--- src/rtl/gold_code_correlator.sv ---
// Serial correlator against a local GPS C/A Gold code: one-chip slip search, lock tracking.
// Optional GOLD_CORR_POLARITY_EN accepts inverted (data-modulated) code and reports its sign.
module gold_code_correlator #(
    parameter int unsigned G2_TAP_A  = 2,
    parameter int unsigned G2_TAP_B  = 6,
    parameter int unsigned THRESH    = 800,
    parameter int unsigned LOCK_LOSS = 3
) (
    input  logic        clk,
    input  logic        rst,
    input  logic        chip_in,
    input  logic        chip_valid,
    input  logic        load_gold,
    output logic [10:0] corr_out,
    output logic        corr_valid,
    output logic        locked,
    output logic [9:0]  code_phase,
    output logic        data_bit
);

    localparam int unsigned CW         = 11;
    localparam int unsigned PW         = 10;
    localparam int unsigned MW         = (LOCK_LOSS < 2) ? 1 : $clog2(LOCK_LOSS + 1);
    localparam logic [PW-1:0] LAST_CHIP = PW'(1022);

    typedef enum logic {SEARCH, LOCK} state_t;

    state_t          state;
    logic [10:1]     g1;
    logic [10:1]     g2;
    logic [PW-1:0]   chip_cnt;
    logic [CW-1:0]   agree;
    logic [MW-1:0]   miss_cnt;
    logic            slip_pending;

    logic            g1_fb_c;
    logic            g2_fb_c;
    logic            local_chip_c;
    logic [CW-1:0]   agree_next_c;
    logic [CW-1:0]   metric_c;
    logic            sign_c;
    logic            hit_c;
    logic [MW-1:0]   miss_inc_c;
    logic            lost_c;

    // Local code and the running metric including the chip being consumed this cycle
    always_comb begin
        g1_fb_c      = g1[3] ^ g1[10];
        g2_fb_c      = g2[2] ^ g2[3] ^ g2[6] ^ g2[8] ^ g2[9] ^ g2[10];
        local_chip_c = g1[10] ^ g2[G2_TAP_A] ^ g2[G2_TAP_B];
        agree_next_c = agree + CW'(chip_in == local_chip_c);
`ifdef GOLD_CORR_POLARITY_EN
        metric_c = (agree_next_c >= (CW'(1023) - agree_next_c)) ? agree_next_c
                                                               : (CW'(1023) - agree_next_c);
        sign_c   = (agree_next_c < CW'(512));
`else
        metric_c = agree_next_c;
        sign_c   = 1'b0;
`endif
        hit_c      = (metric_c >= CW'(THRESH));
        miss_inc_c = miss_cnt + MW'(1);
        lost_c     = (miss_inc_c >= MW'(LOCK_LOSS));
    end

    always_ff @(posedge clk) begin
        if (rst || load_gold) begin
            state        <= SEARCH;
            g1           <= '1;
            g2           <= '1;
            chip_cnt     <= '0;
            agree        <= '0;
            miss_cnt     <= '0;
            slip_pending <= 1'b0;
            corr_out     <= '0;
            corr_valid   <= 1'b0;
            locked       <= 1'b0;
            code_phase   <= '0;
            data_bit     <= 1'b0;
        end else begin
            corr_valid <= 1'b0;
            if (chip_valid) begin
                if (slip_pending) begin
                    // Discarded chip: local code holds, so it falls one chip behind the input
                    slip_pending <= 1'b0;
                    code_phase   <= (code_phase == LAST_CHIP) ? '0 : code_phase + PW'(1);
                end else if (chip_cnt == LAST_CHIP) begin
                    chip_cnt   <= '0;
                    agree      <= '0;
                    g1         <= '1;
                    g2         <= '1;
                    corr_valid <= 1'b1;
                    corr_out   <= metric_c;
                    data_bit   <= sign_c;
                    case (state)
                        SEARCH: begin
                            if (hit_c) begin
                                state    <= LOCK;
                                locked   <= 1'b1;
                                miss_cnt <= '0;
                            end else begin
                                slip_pending <= 1'b1;
                            end
                        end
                        LOCK: begin
                            if (hit_c) begin
                                miss_cnt <= '0;
                            end else if (lost_c) begin
                                state    <= SEARCH;
                                locked   <= 1'b0;
                                miss_cnt <= '0;
                            end else begin
                                miss_cnt <= miss_inc_c;
                            end
                        end
                        default: state <= SEARCH;
                    endcase
                end else begin
                    chip_cnt <= chip_cnt + PW'(1);
                    agree    <= agree_next_c;
                    g1       <= {g1[9:1], g1_fb_c};
                    g2       <= {g2[9:1], g2_fb_c};
                end
            end
        end
    end

endmodule

--- config.mk ---
export PLATFORM = ihp-sg13g2
export DESIGN_NAME = gold_code_correlator
export DESIGN_NICKNAME = d
export VERILOG_FILES = /design/src/rtl/gold_code_correlator.sv
export SDC_FILE = /design/constraint.sdc
export NUM_CORES = 1
export LEC_CHECK = 0
export BUFFER_PORTS_ARGS = -buffer_cell sg13g2_buf_2
export CAP_MARGIN = 0
export CORE_MARGIN = 20
export CORE_UTILIZATION = 40
export DETAILED_ROUTE_END_ITERATION = 16
export GPL_TIMING_DRIVEN = 0
export PLACE_DENSITY = 0.58
export SLEW_MARGIN = 15
export SYNTH_ARGS = -nofsm -noshare
export SYNTH_HDL_FRONTEND = slang
export SYNTH_SLANG_ARGS = --single-unit
--- constraint.sdc ---
create_clock -name clk -period 1.7 [get_ports clk]
set_input_delay 0.17 -clock clk [delete_from_list [all_inputs] [get_ports clk]]
set_output_delay 0.17 -clock clk [all_outputs]
set_load 0.05 [all_outputs]
### Yosys cells after proc, flatten, opt, wreduce, memory -nomap -nowiden

Cells that the tools add are included.

| operators by class | value |
|---|---|
| $add $sub $neg | 4 |
| magnitude comparators | 2 |
| equal/unequal tests | 6 |
| mux-type cells | 22 |
| bitwise gates (word level) | 11 |
| reduce and logical (&&, ||, !) cells | 7 |

Operator list:

| kind | count |
|---|---|
| 10-bit 2-to-1 mux | 4 |
| 10-bit by 1-bit adder with 10-bit output, second input constant | 2 |
| 10-bit == test, second input constant | 2 |
| 11-bit by 1-bit adder with 11-bit output | 1 |
| 11-bit by 10-bit >= comparator with 1-bit output, second input constant | 1 |
| 1-bit 2-to-1 mux | 11 |
| 11-bit 2-to-1 mux | 1 |
| 1-bit bitwise XOR | 8 |
| 2-bit 2-to-1 mux | 3 |
| 6-bit AND reduction | 1 |
| 2-bit inequality test, second input constant | 2 |
| 1-bit one-hot mux with 2 select lines | 2 |
| 2-bit one-hot mux with 2 select lines | 1 |
| 2-bit AND reduction | 2 |
| 4-bit AND reduction | 1 |
| 1-bit inverter | 3 |
| 3-bit AND reduction | 1 |
| 3-bit OR reduction | 1 |
| 2-bit by 1-bit adder with 2-bit output, second input constant | 1 |
| 2-bit >= comparator, second input constant | 1 |
| 2-bit by 1-bit inequality test with 1-bit output, second input constant | 1 |
| 1-bit == test | 1 |
| 1-bit logical OR | 1 |

| word-level totals | value |
|---|---|
| bits in registers | 68 |
| word-level logic and storage cells | 63 |

### Logic depth before layout (Yosys ltp)

Gate-level depths: netlist of the first run.

| depth | value |
|---|---|
| depth after elaboration | 9 |
| gate-level depth with buffers | 7 |
| gate-level depth less buffers | 5 |

### Least setup slack after synthesis of the first run

OpenSTA, ideal clock, no wires.

| timing | value |
|---|---|
| path type | register -> register |
| start | register g2[2] (netlist name) |
| end | register agree[7] |
| setup time | 0.119 ns |
| data arrival time | 1.155 ns |
| data required time | 1.581 ns |
| path slack | 0.427 ns |
| cell stages (with the launch flop) | 6 |
| buffers on the path | 0 |
| clock period less this slack | 1.273 ns |
| cells stage by stage | dfrbpq_1 xor2_1 xnor2_1 nor4_1 a21o_1 and3_1 |

| between the ends | value |
|---|---|
| word-level cells in the longest chain between the ends | 5 |

RTL lines:

| what | RTL line | text |
|---|---|---|
| start: declaration | 30 | `logic [10:1] g2;` |
| start signal: assignment | 121 | `g2 <= {g2[9:1], g2_fb_c};` |
| 1-bit bitwise XOR (2 in a row) | 50 | `local_chip_c = g1[10] ^ g2[G2_TAP_A] ^ g2[G2_TAP_B];` |
| 1-bit == test | 51 | `agree_next_c = agree + CW'(chip_in == local_chip_c);` |
| 11-bit by 1-bit adder with 11-bit output | 51 |  |
| 11-bit 2-to-1 mux | 86 | `end else if (chip_cnt == LAST_CHIP) begin` |
| end signal: assignment | 119 | `agree <= agree_next_c;` |
| end: declaration | 32 | `logic [CW-1:0] agree;` |

No other way between the ends.
A chain may end at the register's enable or synchronous reset.

### Worst setup path after layout of the first run

| timing | value |
|---|---|
| start | register chip_cnt[1] |
| end | register corr_out[7] |

| between the ends | value |
|---|---|
| word-level cells in the longest chain between the ends | 2 |

RTL lines:

| what | RTL line | text |
|---|---|---|
| start: declaration | 31 | `logic [PW-1:0] chip_cnt;` |
| start signal: assignment | 118 | `chip_cnt <= chip_cnt + PW'(1);` |
| 10-bit == test | 86 |  |
| 3-bit AND reduction (no source line) | n/a |  |
| end signal: assignment | 92 | `corr_out <= metric_c;` |
| end: declaration | 14 | `output logic [10:0] corr_out,` |

No other way between the ends.

==> results.cfg, run 1 <==
[pwr]
ir_drop_v = 0.005621
p_leak_uw = 0.4953
p_per_area_nw_per_um2 = 452.1

[yosys]
synth_xor_area_frac = 0.07122
synth.area.mux_share = 0.002872
synth_seq_cells = 68
synth_simple_gate_area_frac = 0.2964
ys_types = 29
yosysWarnings = 1
synth_compound_area_frac = 0.06921
syn_avg_cell_area_sq_um = 16.24
synthCells = 389
synth_area_sq_um = 6318
synth_comb_area_leader = simple AND/OR/NAND/NOR gates
ys_seq_area_frac = 0.5273

[die]
boundaryPins = 29
initial_core_util = 0.4169
core_area_sq_um = 15150
chipHeight_um = 165.7
row_count = 32
die_w_um = 165.7
dieArea_sq_um = 27450
taps = 0

[setup_path]
end_kind = register
worstSetupStartpointType = register
cp_data_arrival_time_ns = 1.76
crit_top_cell = buf_1
crit_fanout = 8
crit_family = simple AND/OR/NAND/NOR gates
critPathBufInv = 3
path_class = register to register
cp_slowest_stage_delay_ns = 0.23
slowest_stage = or4_1
cp_cell_sequence = nand4_1 -> or4_1 -> buf_1 -> nor2_2 -> buf_2 -> buf_1 -> o21ai_1 -> a21oi_1
rrSetupSlack_ns = 0.15
cp.required_ns = 1.91

[timing]
rsz0062_at_grt = yes
fmax_ghz = 0.6448
drv_fanout = 1
worst_pin_slew_ns = 0.3527
fin_skew_ns = 0.007214
worst_hold_slack_ns = 0.09318
timing.final.crit_share = 0.9123
finalSetupViolCount = 0
hold_viol = 0
min_period_ns = 1.551
slew_viol_final = 0
slew_headroom = 0.8593

[cts]
clock-sinks = 68
cts-root-buf = buf_4
cts_setup_buffers = 0
cts_tree = done
htreeDepth = 4
clk_path_buf_depth = 2
numCtsBuffers = 17
clkSlewWorstSetupHoldPaths_ns = 0.04
clk_latency_ns = 0.34

[routing]
dr.pass1.iters = 4
wl_metal3_um = 5171
wire_per_inst_um = 20.83
dr_wl_metal4_um = 308
metal2_length_um = 5581
drt_iter0_markers = 131
drc_errors = 0
vias_per_cell = 5.586
routed_wl_um = 11060
vias = 2966
postRouteAntennaNets = 0

[place]
dp_hpwl_um = 8303
place_congestion = 0.5028
dp_cells = 502
io_buffer_count = 27

[layout]
n_antenna_cell = 0
area_growth_pct = 21.28
drive_gt1_frac = 0.09416
fillers = 896
nNetsFinal = 526
fin_cells = 531

[global_routing]
grt_max_degree = 17
antenna_found_initial = 0
grt_overflow = 0
grt_pass1_vias = 3012
track_usage = 0.05594
grt_pass1_wl_um = 18030

[min_path]
hold_class = input port to register

[outcome]
violations = fanout limit
run_status = complete, but fails checks

[run]
max_cap_viol_count = 0
metrics by stage:
stage	total power (uW)	util	instance area, sq um	worst slack, ns	TNS, ns
after floorplan	2245	-	6804	0.4268	0
after detailed placement	2290	0.4743	7187	0.1477	0
after global routing	3588	0.5056	7662	-0.009691	-0.009691
after global placement	2277	0.4652	7049	0.1624	0
final	3464	0.5056	7662	0.1491	0
after CTS	3501	0.5044	7644	0.1344	0
final timing paths:
path             endpoint  depth (start not counted)         from
max           corr_out[7]                          8  chip_cnt[1]
min          slip_pending                          3   chip_valid
max reg2reg   corr_out[7]                          8  chip_cnt[1]
min reg2reg        g1[10]                          2        g1[9]
Yosys cell counts:
master / n / area, sq um
nand2_1: 70 / 508.0
tielo: 1 / 7.258
xnor2_1: 19 / 275.8
and3_1: 6 / 76.20
dfrbpq_1: 68 / 3331
o21ai_1: 18 / 163.3
nand3_1: 36 / 326.6
tiehi: 1 / 7.258
or2_1: 2 / 18.14
nor2_1: 29 / 210.5
nand2b_1: 3 / 27.22
and2_1: 5 / 45.36
inv_1: 11 / 59.88
a21o_1: 4 / 50.80
nor4_1: 9 / 97.98
nor2b_1: 1 / 9.072
nand4_1: 15 / 163.3
nor2_2: 1 / 10.89
nand3b_1: 5 / 63.50
nor3_1: 21 / 190.5
mux2_1: 1 / 18.14
or3_1: 1 / 12.70
buf_1: 16 / 116.1
a221oi_1: 1 / 14.52
xor2_1: 12 / 174.2
nand2_2: 1 / 10.89
or4_1: 7 / 101.6
a21oi_1: 23 / 208.7
buf_2: 2 / 18.14
cell families (layout without fill, tap and decap cells):
group	after synthesis	in the layout
AOI/OAI and AO/OA	46	46
xor gates and xnor gates	31	31
buffers and inverters	29	104
DFF	68	68
muxes	1	1
other	2	69
and+or+nand+nor	212	212
sequential cells by signal (all words and copies together), names as in the netlist:
signal	count
state	1
slip_pending	1
agree	11
g1	10
chip_cnt	10
corr_valid	1
code_phase	10
g2	10
miss_cnt	2
locked	1
corr_out	11
cell usage in the layout (no fill, tap or decap), drive strengths merged, types with 2 or more instances in the layout:
| master | netlist | layout |
|---|---|---|
| inv | 11 | 23 |
| nor3 | 21 | 21 |
| and2 | 5 | 5 |
| nand2b | 3 | 3 |
| nand3 | 36 | 36 |
| nand4 | 15 | 15 |
| tiehi | 1 | 68 |
| a21o | 4 | 4 |
| nor4 | 9 | 9 |
| and3 | 6 | 6 |
| nand3b | 5 | 5 |
| xor2 | 12 | 12 |
| or4 | 7 | 7 |
| nor2 | 30 | 30 |
| o21ai | 18 | 18 |
| nand2 | 71 | 71 |
| or2 | 2 | 2 |
| a21oi | 23 | 23 |
| dfrbpq | 68 | 68 |
| buf | 18 | 81 |
| xnor2 | 19 | 19 |
worst register-to-register path, stage delays in order, from the launching register on:
cell	delay, ns
dfrbpq_1	0.22
nand4_1	0.22
or4_1	0.23
buf_1	0.12
nor2_2	0.17
buf_2	0.14
buf_1	0.18
o21ai_1	0.09
a21oi_1	0.07
what timing repair did:
item,4_1_cts,5_1_grt
gates resized for setup,0,3
hold buffers,0,0
endpoints found under the setup margin,0,5
routing by layer:
| metal | track usage | vias to the layer above | share of wire |
|---|---|---|---|
| Metal1 | - | 1594 | - |
| Metal2 | 0.1346 | 1318 | 0.50 |
| Metal3 | 0.09359 | 54 | 0.47 |
| Metal4 | 0.0001630 | 0 | 0.028 |
| Metal5 | 0 | - | 0 |
final cells by class:
| type | instances | area, sq um | area share |
|---|---|---|---|
| Sequential cell | 68 | 3331 | 0.4348 |
| Multi-Input combinational cell | 290 | 2789 | 0.3640 |
| Tie cell | 69 | 500.8 | 0.06536 |
| Clock buffer | 17 | 391.9 | 0.05115 |
| Timing Repair Buffer | 46 | 390.1 | 0.05091 |
| Buffer | 18 | 134.3 | 0.01752 |
| Clock inverter | 12 | 65.32 | 0.008525 |
| Inverter | 11 | 59.88 | 0.007814 |
report_power, final:
group | switching, uW | total, uW | internal [uW]
Sequential | 7.54 | 2140 | 2130
Combinational | 96.5 | 135 | 38.8
Clock | 463 | 1190 | 730
Total | 567 | 3460 | 2900
Note: power is estimated with default switching activity, not from simulation.
==> run 2, diff against run 1 <==
Settings changed: CTS_CLUSTER_DIAMETER from default to 120, PLACE_DENSITY 0.58 to 0.61.
Clock period 1.7 ns to 1.4 ns, I/O delays scaled along.
==> run 2 against run 1 <==
Against the previous run:
- the flow still finishes with violations (fanout limit)
- first-iteration DRC count increased by 19%
- cell area increased by 3.5%
- power increased by 22%
- critical endpoint is now corr_out[9]
- highest routed layer unchanged
- non-clock buffer count increased by 20
==> results.cfg, run 2 (synthesis results as in run 1) <==
[cts]
clkSlewWorstSetupHoldPaths_ns = 0.03
clk_latency_ns = 0.33
clock-sinks = 68
hold_buffers = 0
clk_path_buf_depth = 2
numCtsBuffers = 17
htreeDepth = 4
cts-root-buf = buf_4
cts_tree = done

[layout]
drive_gt1_frac = 0.1325
reg_top3 = agree: 11 flops, corr_out: 11 flops
final_core_util = 0.5232
n_antenna_cell = 0
final_common_cell = nand2_1
final_cell_mix = 69 x nand2_1, 68 x tiehi, 64 x dfrbpq_1
fin_cells = 551
nNetsFinal = 546
area_growth_pct = 25.50

[routing]
drt_iter0_markers = 156
vias = 3001
routed_wl_um = 11340
postRouteAntennaNets = 0
wire_per_inst_um = 20.59
vias_per_cell = 5.446
drc_errors = 0
dr.pass1.iters = 4

[place]
io_buffer_count = 27
place_congestion = 0.5055
detailedPlace.worstSlack_ns = -0.1544
dp_hpwl_um = 8264
dp_cells = 502

[min_path]
hold_class = input port to register

[global_routing]
grt_max_degree = 17
grt_pass1_wl_um = 18690
grt_overflow = 0
grt_pass1_vias = 3033
track_usage = 0.05799
antenna_found_initial = 0

[run]
max_cap_viol_count = 0

[timing]
slew_viol_final = 0
timing.final.crit_share = 0.9534
finalSetupViolCount = 0
fin_skew_ns = 0.005110
slew_headroom = 0.8640
worst_pin_slew_ns = 0.3411
hold_viol = 0
min_period_ns = 1.335
fin_ws_ns = 0.06521
fmax_ghz = 0.7492
drv_fanout = 1

[setup_path]
cp.required_ns = 1.60
crit_fanout = 8
worstSetupStartpointType = register
end_kind = register
cp_data_arrival_time_ns = 1.53
path_class = register to register

[die]
row_count = 32
taps = 0
dieArea_sq_um = 27450
die_w_um = 165.7
chipHeight_um = 165.7
boundaryPins = 29
initial_core_util = 0.4169
core_area_sq_um = 15150

[pwr]
total_power_uw = 4234
p_per_area_nw_per_um2 = 534.0
ir_drop_v = 0.009529
p_leak_uw = 0.4815

[outcome]
run_status = complete, but fails checks
violations = fanout limit
[run 2: cell types whose count changed in the layout (fill, tap and decap cells not counted), moves of 2 or more]
cell / change
buf_4: +4
buf_8: +2
dfrbpq_1: -4
dfrbpq_2: +4
nor4_2: +2
nor4_1: -2
buf_1: +7
buf_2: +7
[run 2: metal layers]
| metal | routed length, um | global-route usage |
|---|---|---|
| Metal2 | 6025 | 0.1460 |
| Metal3 | 4974 | 0.09185 |
| Metal4 | 343 | 0.0004889 |
| Metal5 | 0 | 0 |
[run 2: worst paths after layout]
kind	slack, ns	endpoint	from	cells after the start
setup / recovery	0.07	corr_out[9]	agree[0]	7
hold / removal	0.07	slip_pending	chip_valid	3
setup reg to reg	0.07	corr_out[9]	agree[0]	7
hold reg to reg	0.32	g2[4]	g2[4]	2
[run 2: power by group]
| part | internal (uW) | switching, uW | total [uW] |
|---|---|---|---|
| Clock | 886 | 574 | 1460 |
| Combinational | 58.3 | 121 | 179 |
| Sequential | 2580 | 9.50 | 2590 |
| Total | 3530 | 704 | 4230 |
[run 2: metrics by stage]
stage	cell area (sq um)	TNS, ns	hold slack (ns)
final	7929	0	0.07086
after global routing	7929	-0.004923	0.05984
after CTS	7744	-0.1327	0.05492
after detailed placement	7187	-2.321	0.3091
after global placement	7049	-0.3553	0.2984
after floorplan	6804	0	0.2684
[run 2: what timing repair did]
action / in CTS / in global routing
endpoints found under the setup margin: 45 / 51
setup buffers: 8 / 13
pin swaps: 4 / 12
gates resized for setup: 10 / 18
[run 2: critical path, cell delays in order (launching register included)]
cell	delay, ns
dfrbpq_1	0.17
buf_1	0.10
buf_4	0.14
nand2_1	0.09
nor4_2	0.26
nand3_1	0.22
and3_1	0.14
nor3_1	0.10
[run 2: cell type report]
type                            count  area [sq um]
Buffer                             18         150.6
Timing Repair Buffer               66         593.3
Multi-Input combinational cell    290          2829
Fill cell                         895          7225
Inverter                           11         59.88
Clock inverter                     12         65.32
Tie cell                           69         500.8
Sequential cell                    68          3339
Clock buffer                       17         391.9
